--- src/rtl/chunk_scheduler_pkg.sv ---
// ============================================================================
// chunk_scheduler_pkg
// Shared audio definitions: scheduler state encoding and default sizes.
// Revision: 1.0
// ============================================================================
`default_nettype none

package chunk_scheduler_pkg;

  localparam int DEFAULT_IO_BUFF_SIZE = 64;
  localparam int CHUNK_CNT_BITS       = 16;

  typedef enum logic [1:0] {
    ST_IDLE   = 2'd0,
    ST_PRIME  = 2'd1,
    ST_STREAM = 2'd2
  } sched_state_t;

endpackage

`default_nettype wire

--- src/rtl/sat_counter.sv ---
// ============================================================================
// sat_counter
// Up counter that sticks at all-ones; synchronous clear.
// Revision: 1.0
// ============================================================================
`default_nettype none

module sat_counter #(
  parameter int WIDTH = 8
) (
  input  logic             clk,
  input  logic             rst,
  input  logic             inc,
  input  logic             clr,
  output logic [WIDTH-1:0] count
);

  always_ff @(posedge clk) begin
    if (rst || clr) begin
      count <= '0;
    end else if (inc && (count != {WIDTH{1'b1}})) begin
      count <= count + 1'b1;
    end
  end

endmodule

`default_nettype wire

--- src/rtl/chunk_scheduler.sv ---
// ============================================================================
// chunk_scheduler
// Ping-pong bank scheduler between the codec sample stream and a chunk processor.
// Revision: 1.0
// ============================================================================
`default_nettype none

module chunk_scheduler
  import chunk_scheduler_pkg::*;
#(
  parameter int IO_BUFF_SIZE     = DEFAULT_IO_BUFF_SIZE,
  parameter int IO_BUFF_PTR_BITS = $clog2(IO_BUFF_SIZE),
  parameter int DROP_CNT_BITS    = 8
) (
  input  logic                        clk,
  input  logic                        rst,
  input  logic                        enable,
  input  logic                        sample_strobe,
  output logic [IO_BUFF_PTR_BITS-1:0] io_ptr,
  output logic                        io_bank,
  output logic                        proc_bank,
  output logic                        chunk_pulse,
  input  logic                        proc_done,
  output logic                        proc_busy,
  output logic                        overrun,
  input  logic                        overrun_clear,
  output logic [CHUNK_CNT_BITS-1:0]   chunk_count,
  output logic [DROP_CNT_BITS-1:0]    drop_count
);

  localparam logic [IO_BUFF_PTR_BITS-1:0] PTR_LAST = IO_BUFF_PTR_BITS'(IO_BUFF_SIZE - 1);

  sched_state_t                state, state_nxt;
  logic [IO_BUFF_PTR_BITS-1:0] ptr_nxt;
  logic                        bank_nxt;
  logic                        pulse_nxt;
  logic                        busy_eff;
  logic                        busy_nxt;
  logic                        overrun_set;
  logic                        overrun_nxt;
  logic [CHUNK_CNT_BITS-1:0]   count_nxt;
  logic                        drop_inc;
  logic                        boundary;

  assign boundary = sample_strobe && (io_ptr == PTR_LAST);
  // A completion arriving with a boundary frees the processor before the boundary is judged.
  assign busy_eff = proc_busy & ~proc_done;

  always_comb begin
    state_nxt   = state;
    ptr_nxt     = io_ptr;
    bank_nxt    = io_bank;
    pulse_nxt   = 1'b0;
    busy_nxt    = busy_eff;
    overrun_set = 1'b0;
    count_nxt   = chunk_count;
    drop_inc    = 1'b0;

    if (!enable) begin
      state_nxt = ST_IDLE;
      ptr_nxt   = '0;
      bank_nxt  = 1'b0;
    end else begin
      case (state)
        ST_IDLE: state_nxt = ST_PRIME;
        ST_PRIME, ST_STREAM: begin
          if (sample_strobe) begin
            ptr_nxt = boundary ? '0 : io_ptr + 1'b1;
            if (boundary) begin
              bank_nxt = ~io_bank;
              if (state == ST_PRIME) begin
                state_nxt = ST_STREAM;
              end else if (!busy_eff) begin
                pulse_nxt = 1'b1;
                busy_nxt  = 1'b1;
                count_nxt = chunk_count + CHUNK_CNT_BITS'(1);
              end else begin
                // Drop the chunk but keep toggling so the codec never stalls.
                overrun_set = 1'b1;
                drop_inc    = 1'b1;
              end
            end
          end
        end
        default: state_nxt = ST_IDLE;
      endcase
    end

    overrun_nxt = overrun_set | (overrun & ~overrun_clear);
  end

  always_ff @(posedge clk) begin
    if (rst) begin
      state       <= ST_IDLE;
      io_ptr      <= '0;
      io_bank     <= 1'b0;
      proc_bank   <= 1'b1;
      chunk_pulse <= 1'b0;
      proc_busy   <= 1'b0;
      overrun     <= 1'b0;
      chunk_count <= '0;
    end else begin
      state       <= state_nxt;
      io_ptr      <= ptr_nxt;
      io_bank     <= bank_nxt;
      proc_bank   <= ~bank_nxt;
      chunk_pulse <= pulse_nxt;
      proc_busy   <= busy_nxt;
      overrun     <= overrun_nxt;
      chunk_count <= count_nxt;
    end
  end

  sat_counter #(
    .WIDTH(DROP_CNT_BITS)
  ) u_drop_counter (
    .clk  (clk),
    .rst  (rst),
    .inc  (drop_inc),
    .clr  (1'b0),
    .count(drop_count)
  );

endmodule

`default_nettype wire

--- config.mk ---
export PLATFORM = ihp-sg13g2
export DESIGN_NAME = chunk_scheduler
export DESIGN_NICKNAME = d
export VERILOG_FILES = /design/src/rtl/chunk_scheduler_pkg.sv /design/src/rtl/sat_counter.sv /design/src/rtl/chunk_scheduler.sv
export SDC_FILE = /design/constraint.sdc
export NUM_CORES = 1
export LEC_CHECK = 0
export BUFFER_PORTS_ARGS = -buffer_cell sg13g2_buf_2
export CORE_AREA = 30 30 111 114
export DETAILED_ROUTE_END_ITERATION = 8
export DIE_AREA = 0 0 141 144
export PLACE_DENSITY_LB_ADDON = 0.12
export SLEW_MARGIN = 0
export SYNTH_ARGS = -nofsm -noshare
export SYNTH_HDL_FRONTEND = slang
export SYNTH_SLANG_ARGS = --single-unit
--- constraint.sdc ---
create_clock -name clk -period 2.9 [get_ports clk]
set_input_delay 0.435 -clock clk [delete_from_list [all_inputs] [get_ports clk]]
set_output_delay 0.435 -clock clk [all_outputs]
set_load 0.1 [all_outputs]
[Word level (Yosys, flattened, before mapping)]
Index checks and enable logic that the tools add are counted.
Storage, ports and cells
  output and inout port bits: 35
  register bits after elaboration: 37
  bits of input ports: 6
  word-level logic and storage cells: 62
Cells by class
  eq/ne operators: 7
  add/subtract/negate cells: 3
  bitwise operators: 13
  muxes and demuxes: 21
  reduce and logical (&&, ||, !) cells: 9
Operators with widths (count)
  adder 16 x 1 -> 16 bit (second input constant): 1
  two-way mux 1 bit: 16
  NOT 1 bit: 10
  adder 8 x 1 -> 8 bit (second input constant): 1
  != test 8 bit (second input constant): 1
  adder 6 x 1 -> 6 bit (second input constant): 1
  == test 6 bit (second input constant): 1
  two-way mux 2 bit: 3
  two-way mux 6 bit: 1
  != test 2 bit (second input constant): 3
  AND reduction 6 bit: 1
  OR reduction 6 bit: 1
  case mux 2 bit (2 select lines): 1
  OR reduction 2 bit: 2
  AND reduction 3 bit: 1
  AND 1 bit: 2
  == test 2 x 1 -> 1 bit (second input constant): 1
  == test 2 bit (second input constant): 1
  logical AND 1 bit: 2
  zero test 2 bit: 1
  AND reduction 2 bit: 1
  OR 1 bit: 1

[Logic depth before layout (Yosys ltp)]
Gate-level depths: netlist of run 1.
  word-level depth: 9
  depth in mapped cells: 6
  gate-level depth less buffers: 4

[Modules after synthesis]
A second synthesis of run 1 with hierarchy kept.
Second synthesis, totals
  cells, all modules: 189
  area total of the unflattened synthesis: 3304.0 um^2
By module, submodules not included
  chunk_scheduler: instances 1, seq. area each 1420.7 um^2, area an instance 2518.4 um^2, cells an instance 141
  sat_counter: instances 1, seq. area each 391.9 um^2, area an instance 785.6 um^2, cells an instance 48

[Worst setup path after synthesis of run 1]
OpenSTA, ideal clock, no wires.
  path kind: reg2reg
  from: reg io_ptr[0]
  to: reg chunk_count[10]
  clock period less this slack: 1.465 ns
  setup slack: 1.435 ns
  buffers on the path: 2
  arrival time: 1.342 ns
  stages on the path, launching flop included: 7
  required time: 2.778 ns
  library setup time: 0.122 ns
  path through: dfrbpq_1 > and4_1 > buf_8 > nand3_1 > buf_4 > nor3_2 > mux2_1
On the way
  word-level cells in the longest chain between the ends: 3
RTL lines
  start, declared: RTL line chunk_scheduler.sv:19  | output logic [IO_BUFF_PTR_BITS-1:0] io_ptr,
  start signal, assigned: RTL line chunk_scheduler.sv:104  | io_ptr <= ptr_nxt;
  == test 6 bit: RTL line chunk_scheduler.sv:45  | assign boundary = sample_strobe && (io_ptr == PTR_LAST);
  logical AND 1 bit: RTL line chunk_scheduler.sv:45
  AND reduction 6 bit (no line)
  end signal, assigned: RTL line chunk_scheduler.sv:110  | chunk_count <= count_nxt;
  end, declared: RTL line chunk_scheduler.sv:27  | output logic [CHUNK_CNT_BITS-1:0] chunk_count,
Every way passes these cells.
A chain may end at the register's enable or synchronous reset.

[Worst setup path after layout of run 1]
  from: reg io_ptr[0]
  to: reg chunk_count[2]
The elaborated chain is that of the path after synthesis.

==> summary.txt, run 1 <==
Outcome
  – Result of the run: completed

Min path
  – Critical hold path startpoint: u_drop_counter.count[6]
  – Worst hold path type: reg -> reg
  – Worst-case hold path end point: u_drop_counter.count[6]
  – Worst hold stages: 2

Routing
  – Metal4 layer wire length in the routed design: 87 um
  – Drt pass-1 iters: 4
  – Metal3 wire len: 3040 um
  – DRC violation total after the first TritonRoute iteration: 103
  – Wire per inst: 21.7 um
  – Via count: 1747
  – DRC errors left: 0
  – Drt total wl: 6890 um
  – Post-route antenna net violation count: 0
  – Metal2 layer wirelength in the final routing: 3760 um
  – Via count normalized by instance count: 5.51

Yosys
  – Number of distinct standard cells referenced by the synthesized netlist: 34
  – Yosys warning total: 1
  – Cell types occupying the most area after synthesis: dfrbpq_1 (48%), mux2_1 (7.2%), nor2_1 (5.0%)
  – Post-Syn Area: 3770 um2
  – Mean area per synthesized cell: 16.6 um2
  – Sequential cell area fraction in the yosys report: 0.480
  – Most common cell in the synthesized netlist: dfrbpq_1
  – Main synth FF type: dfrbpq_1
  – Synthesized netlist cell count: 227
  – Cell taking the most area after synthesis: dfrbpq_1
  – Top cells by count, synth: dfrbpq_1 (37), nor2_1 (26), mux2_1 (15)
  – Number of register bits inferred by synthesis: 37
  – Top-area cell type share of the netlist area: 0.480

STA
  – Unrepaired setup endpoints after global routing: no
  – Final hold vios: 0
  – Fin Clk Skew: 8.08 ps
  – Setup TNS: 0 ps
  – Max-fanout violation count: 0
  – Maximum achievable frequency: 715 MHz
  – Max-slew headroom at the worst pin: 0.865
  – Fin crit period: 1400 ps
  – Final worst-path setup slack: 1500 ps
  – Number of pins exceeding their max-slew limit in the final report: 0
  – Transition time at the pin with the least slew margin: 338 ps
  – Number of setup violations in the final report: 0
  – Period utilisation layout: 0.482

Clock tree
  – CTS tree: built
  – CTS root buffer: buf_4
  – Hold bufs inserted after CTS: 0
  – Max clock buf depth: 2
  – Setup bufs post-CTS: 0
  – Number of clock buffers inserted by TritonCTS: 9
  – Clock insertion delay at the later pin of the skew report: 220 ps
  – Clock input transition at the sequential cells of the worst setup and hold paths: 40 ps
  – Number of sinks handled by clock tree synthesis: 37
  – # H-tree levels: 3
  – CTS-repair resized insts: 0

Placement
  – GP Congestion: 0.503
  – PortBufs: 40
  – Placed wire-length estimate after detailed placement: 5560 um
  – DP Worst Slack: 1310 ps

Setup path
  – Slowest cell on the critical path: dfrbpq_1
  – Cell count of the worst reg-to-reg path: 5
  – Endpoint kind of the worst setup timing path: register
  – Worst reg2reg path endpoint: chunk_count[2]
  – Critical-path cell list: and4_1, nand3_1, buf_1, or4_1, a21oi_1
  – Required arrival time at the worst endpoint: 2990 ps
  – Crit Path Max Fanout: 8
  – Number of buffer and inverter stages on the critical path: 1
  – Launching point of the worst reg2reg path: io_ptr[0]
  – Critical path data arrival time: 1490 ps
  – WS Path Type: reg -> reg
  – Delay contributed by the slowest stage of the critical path: 280 ps
  – CP startpoint kind: register
  – Register-to-register path setup slack: 1500 ps
  – Crit-path leading delay family: simple AND/OR/NAND/NOR gates

Die
  – Starting density of the core: 0.563
  – Area of the die: 20300 um2
  – Number of tap cells added at floorplan: 0
  – Number of top-level pins: 41
  – Die height: 144 um
  – Die width: 141 um
  – Num rows: 22
  – Placeable core area: 6710 um2

Final layout
  – Relative area change from synthesis to final layout: 20.0%
  – Fraction of layout cells with a size suffix above 1: 0.174
  – Combined area of the multi-input logic cells: 1780 um2
  – Number of diodes added for antenna fixing: 0
  – Fill count: 348
  – Nets: 322
  – Sequential cell area: 1810 um2

Global route
  – Number of antenna violations at the first check in global routing: 0
  – Maximum number of pins on one net before global-route repair: 9
  – GRT overflow: 0
  – First-pass GRT wire length: 11000 um
  – Vias in the first global route: 1768
  – Total GRT Usage: 0.0473

Pwr
  – Pwr/cell area: 209 nW/um2
  – Static leakage power: 154 nW
  – Peak ir drop on the vdd network: 1270 uV

Flow run
  – Max-cap violation count: 0
-- state kept, by name, summed over array words and instances (netlist names) --
name	cells
chunk_pulse	1
overrun	1
proc_busy	1
chunk_count	16
io_bank	1
state	2
u_drop_counter.count	8
io_ptr	6
proc_bank	1
-- where the power goes --
group          internal, W  switching (W)
Combinational   0.00000679      0.0000191
Sequential        0.000688     0.00000106
Clock             0.000117       0.000116
Total             0.000811       0.000136
-- cell type report --
type	instances	area share
tie cells	37	0.0593
multi-input cells	167	0.393
flip-flops and latches	37	0.400
clock buffers	9	0.0289
inverters	10	0.0120
clock inverters	3	0.00361
repair buffers	54	0.103
-- cell families (layout without fill, tap and decap cells) --
group                  after synthesis  after routing  share of synthesized area
AND/OR/NAND/NOR                    128            128                      0.327
other                                1             37                    0.00192
AO/OA/AOI/OAI                       16             16                     0.0418
XOR/XNOR                             8              8                     0.0308
multiplexers                        15             15                     0.0721
buffers and inverters               22             76                     0.0462
flip-flops                          37             37                      0.480
-- metrics by stage --
step           cells  utilization  area (um2)  power (W)  hold WS, ps
2_1_floorplan    263            -        4040   0.000716          299
4_1_cts          317        0.675        4530   0.000952          320
3_5_place_dp     305        0.653        4380   0.000722          306
6_report         317        0.675        4530   0.000948          315
3_3_place_gp     305        0.653        4380   0.000722          308
5_1_grt          317        0.675        4530   0.000971          350
-- worst max-delay path by stage --
stage | startpoint | to | slack, ps | cells after the start
floorplan | io_ptr[0] | chunk_count[10] | 1440 | 6
global placement | sample_strobe | chunk_count[1] | 1350 | 6
detailed placement | proc_done | chunk_count[13] | 1310 | 6
CTS | io_ptr[0] | chunk_count[2] | 1480 | 5
global route | io_ptr[0] | u_drop_counter.count[5] | 1380 | 5
finish | io_ptr[0] | chunk_count[2] | 1500 | 5
-- tightest hold or removal path, stage by stage (launching register included) --
cell and delay (ps):
dfrbpq_1 190, inv_1 30, a221oi_1 60
-- metal layers --
| layer | share of wire | up-vias | track usage |
|---|---|---|---|
| Metal5 | 0 | - | 0 |
| Metal4 | 0.013 | 0 | 0 |
| Metal3 | 0.44 | 26 | 0.0763 |
| Metal2 | 0.55 | 752 | 0.117 |
| Metal1 | - | 969 | - |
-- placed cells by master, fill, tap and decap left out --
cell type and count:
nand2b_2 1, or2_1 2, or3_2 1, a22oi_1 1
and3_1 6, tiehi 37, buf_4 9, mux2_1 15
nor2_1 26, nand3b_1 1, and2_1 9, nor2b_2 1
and4_1 4, xor2_1 8, nand3_1 12, nor4_2 1
buf_2 40, dfrbpq_1 37, nor3_2 1, nand2_2 1
nor3_1 11, nand4_1 13, or4_1 2, nand2_1 10
nand2b_1 3, or3_1 1, buf_1 14, o21ai_1 4
nor2b_1 13, inv_1 13, a21oi_1 9, a221oi_1 2
nor4_1 9
No activity file was read; power rests on OpenSTA's default activity.
==> inputs of run 2 (changes only) <==
--- a/config.mk
+++ b/config.mk
@@ -5,10 +5,11 @@
 export SDC_FILE = /design/constraint.sdc
 export NUM_CORES = 1
 export LEC_CHECK = 0
+export ABC_AREA = 1
 export BUFFER_PORTS_ARGS = -buffer_cell sg13g2_buf_2
-export CORE_AREA = 30 30 111 114
+export CORE_AREA = 30 30 135 97
 export DETAILED_ROUTE_END_ITERATION = 8
-export DIE_AREA = 0 0 141 144
+export DIE_AREA = 0 0 165 127
 export PLACE_DENSITY_LB_ADDON = 0.12
 export SLEW_MARGIN = 0
 export SYNTH_ARGS = -nofsm -noshare
==> constraint.sdc (replaced) <==
create_clock -name clk -period 1.25 [get_ports clk]
set_input_delay 0.1875 -clock clk [delete_from_list [all_inputs] [get_ports clk]]
set_output_delay 0.1875 -clock clk [all_outputs]
set_load 0.1 [all_outputs]
==> summary.txt, run 2 <==
Placement
  – Placed wire-length estimate after detailed placement: 4870 um
  – Dpl cell area: 3960 um2
  – Cells after DPL: 295
  – PortBufs: 40
  – GP Congestion: 0.505

Global route
  – GRT overflow: 0
  – First-pass GRT wire length: 9060 um
  – Number of antenna violations at the first check in global routing: 0
  – Vias in the first global route: 1518
  – Maximum number of pins on one net before global-route repair: 9
  – Total GRT Usage: 0.0407

Flow run
  – Max-cap violation count: 0

Final layout
  – Fraction of layout cells with a size suffix above 1: 0.298
  – Fill count: 380
  – Number of diodes added for antenna fixing: 0
  – Largest registers in the final layout: chunk_count (16), u_drop_counter.count (8), io_ptr (6)
  – Final std cell area, no fill: 4240 um2
  – Number of flip-flops in the largest register: 16
  – Most common cell after layout, fill and taps aside: buf_2
  – Nets: 320
  – Post-route non-filler standard cell count: 319
  – Top register by number of flip-flops: chunk_count
  – Relative area change from synthesis to final layout: 34.0%
  – Commonest cells after routing, fill and taps aside: buf_2 (41), tiehi (37), inv_1 (31)
  – Final design utilization: 0.630

Die
  – Num rows: 17
  – Placeable core area: 6720 um2
  – Area of the die: 21000 um2
  – Starting density of the core: 0.470
  – Number of tap cells added at floorplan: 0
  – Die height: 127 um
  – Number of top-level pins: 41
  – Die width: 165 um

STA
  – Transition time at the pin with the least slew margin: 226 ps
  – Max-slew headroom at the worst pin: 0.910
  – Fin crit period: 1180 ps
  – Setup TNS: 0 ps
  – Fin Clk Skew: 8.07 ps
  – Period utilisation layout: 0.945
  – Final hold vios: 0
  – Max-fanout violation count: 0
  – Maximum achievable frequency: 847 MHz
  – Unrepaired setup endpoints after global routing: yes
  – Number of pins exceeding their max-slew limit in the final report: 0
  – Number of setup violations in the final report: 0

Setup path
  – Crit Path Max Fanout: 4
  – Endpoint kind of the worst setup timing path: register
  – Critical path data arrival time: 1290 ps
  – WS Path Type: reg -> reg
  – Required arrival time at the worst endpoint: 1360 ps
  – CP startpoint kind: register

Yosys
  – Synthesized netlist cell count: 203
  – Sequential cell area fraction in the yosys report: 0.573
  – Top cells by count, synth: dfrbpq_1 (37), inv_1 (30), nand2_1 (29)
  – Main synth FF type: dfrbpq_1
  – Cell types occupying the most area after synthesis: dfrbpq_1 (57%), nor3_1 (7.5%), nand2_1 (6.7%)
  – Mean area per synthesized cell: 15.6 um2
  – Top-area cell type share of the netlist area: 0.573
  – Number of register bits inferred by synthesis: 37
  – Cell taking the most area after synthesis: dfrbpq_1
  – Yosys warning total: 1
  – Most common cell in the synthesized netlist: dfrbpq_1
  – Number of distinct standard cells referenced by the synthesized netlist: 21
  – Post-Syn Area: 3160 um2

Pwr
  – Static leakage power: 168 nW
  – Pwr/cell area: 527 nW/um2
  – Peak ir drop on the vdd network: 4200 uV

Clock tree
  – Clock input transition at the sequential cells of the worst setup and hold paths: 40 ps
  – CTS root buffer: buf_4
  – # H-tree levels: 3
  – Max clock buf depth: 2
  – CTS tree: built
  – Hold bufs inserted after CTS: 0
  – Clock insertion delay at the later pin of the skew report: 230 ps
  – Number of sinks handled by clock tree synthesis: 37
  – Number of clock buffers inserted by TritonCTS: 9

Routing
  – Drt pass-1 iters: 4
  – Wire per inst: 19.0 um
  – Via count normalized by instance count: 4.65
  – DRC violation total after the first TritonRoute iteration: 70
  – Drt total wl: 6060 um
  – Via count: 1483
  – Post-route antenna net violation count: 0
  – DRC errors left: 0

Min path
  – Worst hold path type: in -> reg

Outcome
  – Result of the run: completed
## run 2: changes by cell type after synthesis, sizes merged, moves of 7 or more
cell and change:
inv +20, nor3 +15, nand2 +21, and2 -7
buf -10, nand4 -11, mux2 -15, nand3 -8
nor4 -10
## run 2: layout make-up
class | count | area, um2 | area share
flip-flops and latches | 37 | 1850 | 0.436
multi-input cells | 133 | 1220 | 0.289
repair buffers | 66 | 553 | 0.131
tie cells | 37 | 269 | 0.0634
inverters | 30 | 167 | 0.0394
clock buffers | 13 | 160 | 0.0377
clock inverters | 3 | 16.3 | 0.00385
## run 2: what timing repair did
action	CTS	global route
endpoints found under the setup margin	0	16
setup buffers	0	9
resized for setup	0	10
## run 2: path summary, 6_finish.rpt
kind,slack [ps],to,cells after the start,start
hold / removal,150,u_drop_counter.count[2],2,rst
setup / recovery,70,chunk_count[15],10,io_ptr[1]
setup reg to reg,70,chunk_count[15],10,io_ptr[1]
hold reg to reg,310,io_ptr[0],2,io_ptr[0]
## run 2: stage by stage
stage / power (W) / setup WS, ps / hold slack, ps
floorplan: 0.00165 / -135 / 246
finish: 0.00223 / 68.7 / 147
global placement: 0.00166 / -16.1 / 292
CTS: 0.00225 / 4.37 / 131
global route: 0.00230 / -61.0 / 128
detailed placement: 0.00166 / -40.6 / 294
## run 2: power breakdown
part	internal, W	switching [W]
clock network	0.000307	0.000285
registers	0.00160	0.00000138
logic	0.0000109	0.0000306
## run 2: cell families after synthesis
kind of cell           synth area share
AO/OA/AOI/OAI                    0.0430
XOR/XNOR                         0.0184
buffers and inverters            0.0562
flip-flops                        0.573
other                           0.00229
AND/OR/NAND/NOR                   0.307
## run 2: worst max-delay path, cell delays in order, from the launching register on
cell and delay, ps:
dfrbpq_2 210, nand2_2 60, nor2_2 70, nand2_2 60, nor3_2 130, nand3_1 150
nor2_2 110, nand3_1 120, nand2_1 50, nand2_1 50, nor2b_1 60
## run 2: layer usage
metal | routed length (um) | global-route usage
Metal5 | 0 | 0
Metal4 | 48 | 0
Metal3 | 2870 | 0.0710
Metal2 | 3140 | 0.0940
==> inputs of run 3 (changes only) <==
--- a/config.mk
+++ b/config.mk
@@ -7,9 +7,9 @@
 export LEC_CHECK = 0
 export ABC_AREA = 1
 export BUFFER_PORTS_ARGS = -buffer_cell sg13g2_buf_2
-export CORE_AREA = 30 30 135 97
+export CORE_AREA = 30 30 124 104
 export DETAILED_ROUTE_END_ITERATION = 8
-export DIE_AREA = 0 0 165 127
+export DIE_AREA = 0 0 154 134
 export PLACE_DENSITY_LB_ADDON = 0.12
 export SLEW_MARGIN = 0
 export SYNTH_ARGS = -nofsm -noshare
==> summary.txt, run 3 (synthesis gave the netlist of run 2 again) <==
Die
  – Placeable core area: 6720 um2
  – Starting density of the core: 0.470
  – Number of tap cells added at floorplan: 0
  – Area of the die: 20600 um2
  – Num rows: 19
  – Die height: 134 um
  – Die width: 154 um
  – Number of top-level pins: 41

STA
  – Period utilisation layout: 0.975
  – Final hold vios: 0
  – Hold slack: 131 ps
  – Max-fanout violation count: 0
  – Fin crit period: 1220 ps
  – Max-slew headroom at the worst pin: 0.910
  – Maximum achievable frequency: 820 MHz
  – Number of setup violations in the final report: 0
  – Number of pins exceeding their max-slew limit in the final report: 0
  – Unrepaired setup endpoints after global routing: yes
  – Transition time at the pin with the least slew margin: 224 ps
  – Setup TNS: 0 ps
  – Fin Clk Skew: 6.28 ps

Final layout
  – Fraction of layout cells with a size suffix above 1: 0.292
  – Nets: 323
  – Final std cell area, no fill: 4270 um2
  – Combined area of the multi-input logic cells: 1200 um2
  – Commonest cells after routing, fill and taps aside: buf_2 (42), tiehi (37), inv_1 (31)
  – Fill count: 358
  – Most common cell after layout, fill and taps aside: buf_2
  – Sequential cell area: 1850 um2
  – Top register by number of flip-flops: chunk_count
  – Relative area change from synthesis to final layout: 35.0%
  – Number of diodes added for antenna fixing: 0
  – Number of flip-flops in the largest register: 16
  – Largest registers in the final layout: chunk_count (16), u_drop_counter.count (8), io_ptr (6)

Clock tree
  – Number of clock buffers inserted by TritonCTS: 9
  – # H-tree levels: 3
  – CTS root buffer: buf_4
  – CTS tree: built
  – Clock insertion delay at the later pin of the skew report: 230 ps
  – Number of sinks handled by clock tree synthesis: 37
  – Clock input transition at the sequential cells of the worst setup and hold paths: 40 ps
  – Max clock buf depth: 2

Setup path
  – Critical-path cell list: nand2_2, nor2_2, nand2_2, nor3_2, nand3_1, buf_4, nor2_2, buf_2, nand2_2, xor2_1, nor2_1
  – WS Path Type: reg -> reg
  – Slowest cell on the critical path: dfrbpq_2
  – Cell count of the worst reg-to-reg path: 11
  – Capture point of the critical path: chunk_count[13]
  – Crit Path Max Fanout: 4
  – Launching point of the worst reg2reg path: io_ptr[2]
  – CP startpoint kind: register
  – Endpoint kind of the worst setup timing path: register
  – Delay contributed by the slowest stage of the critical path: 200 ps
  – Most used cell, CP: nand2_2
  – Critical path data arrival time: 1330 ps
  – Register-to-register path setup slack: 30 ps
  – Required arrival time at the worst endpoint: 1360 ps
  – Worst reg2reg path endpoint: chunk_count[13]
  – CP startpoint: io_ptr[2]

Routing
  – Drt pass-1 iters: 4
  – Via count normalized by instance count: 4.71
  – Wire per inst: 19.2 um
  – Drt total wl: 6200 um
  – DRC errors left: 0
  – DRC violation total after the first TritonRoute iteration: 72
  – Post-route antenna net violation count: 0
  – Via count: 1517

Pwr
  – Peak ir drop on the vdd network: 3080 uV
  – Static leakage power: 172 nW
  – Pwr/cell area: 522 nW/um2

Min path
  – Worst hold path type: in -> reg

Global route
  – Number of antenna violations at the first check in global routing: 0
  – GRT overflow: 0
  – Maximum number of pins on one net before global-route repair: 9
  – Total GRT Usage: 0.0420
  – Vias in the first global route: 1511
  – First-pass GRT wire length: 9290 um

Placement
  – Dpl cell area: 3950 um2
  – PortBufs: 40
  – Placed wire-length estimate after detailed placement: 4920 um
  – GP Congestion: 0.504

Outcome
  – Result of the run: completed

Flow run
  – Max-cap violation count: 0
-- run 3: changes by cell type in the layout (fill, tap and decap cells not counted), sizes merged --
cell and delta:
buf +3
-- run 3: how the worst min path moves through the flow --
stage / depth (start not counted) / slack (ps) / startpoint / end
CTS: 2 / 120 / rst / chunk_count[6]
floorplan: 1 / 250 / rst / chunk_count[8]
global placement: 2 / 290 / u_drop_counter.count[4] / u_drop_counter.count[4]
finish: 2 / 130 / rst / chunk_count[6]
detailed placement: 2 / 290 / u_drop_counter.count[4] / u_drop_counter.count[4]
global route: 2 / 110 / rst / chunk_count[6]
-- run 3: metal layers --
metal   vias to the layer above  wire length, um  global-route usage
Metal1                      869                -                   -
Metal2                      628             3440               0.107
Metal3                       20             2700              0.0663
Metal4                        0               63                   0
Metal5                        -                0                   0
-- run 3: area by class of cell --
cell class	instances	share of cell area
Clock inverter	3	0.00382
Timing Repair Buffer	69	0.141
Clock buffer	13	0.0374
Tie cell	37	0.0629
Inverter	30	0.0399
Sequential cell	37	0.433
Multi-Input combinational cell	133	0.282
-- run 3: timing repair --
item                       CTS  global route
setup buffers                0            13
cloned                       0             0
resized for setup            2             9
setup endpoints to repair    1            15
pin swaps                    0             9
hold buffers                 0             0
-- run 3: worst max-delay path: cells and delay by family (launching register included) --
kind / cells / cell delay (ps)
AND/OR/NAND/NOR: 8 / 610
flip-flops: 1 / 200
XOR/XNOR: 1 / 100
buffers and inverters: 2 / 190
-- run 3: stage by stage --
step            util  instances  total power (W)  worst slack [ps]
6_report       0.635        322          0.00223              31.2
5_1_grt        0.635        322          0.00230             -80.2
4_1_cts        0.614        309          0.00225              7.70
3_5_place_dp   0.587        293          0.00166             -55.2
3_3_place_gp   0.587        293          0.00166             -48.9
2_1_floorplan      -        239          0.00165              -135
-- run 3: report_power, final --
group / total (W) / switching, W / internal [W]
logic: 0.0000429 / 0.0000319 / 0.0000110
clock network: 0.000586 / 0.000279 / 0.000307
registers: 0.00160 / 0.00000128 / 0.00160
total: 0.00223 / 0.000312 / 0.00192
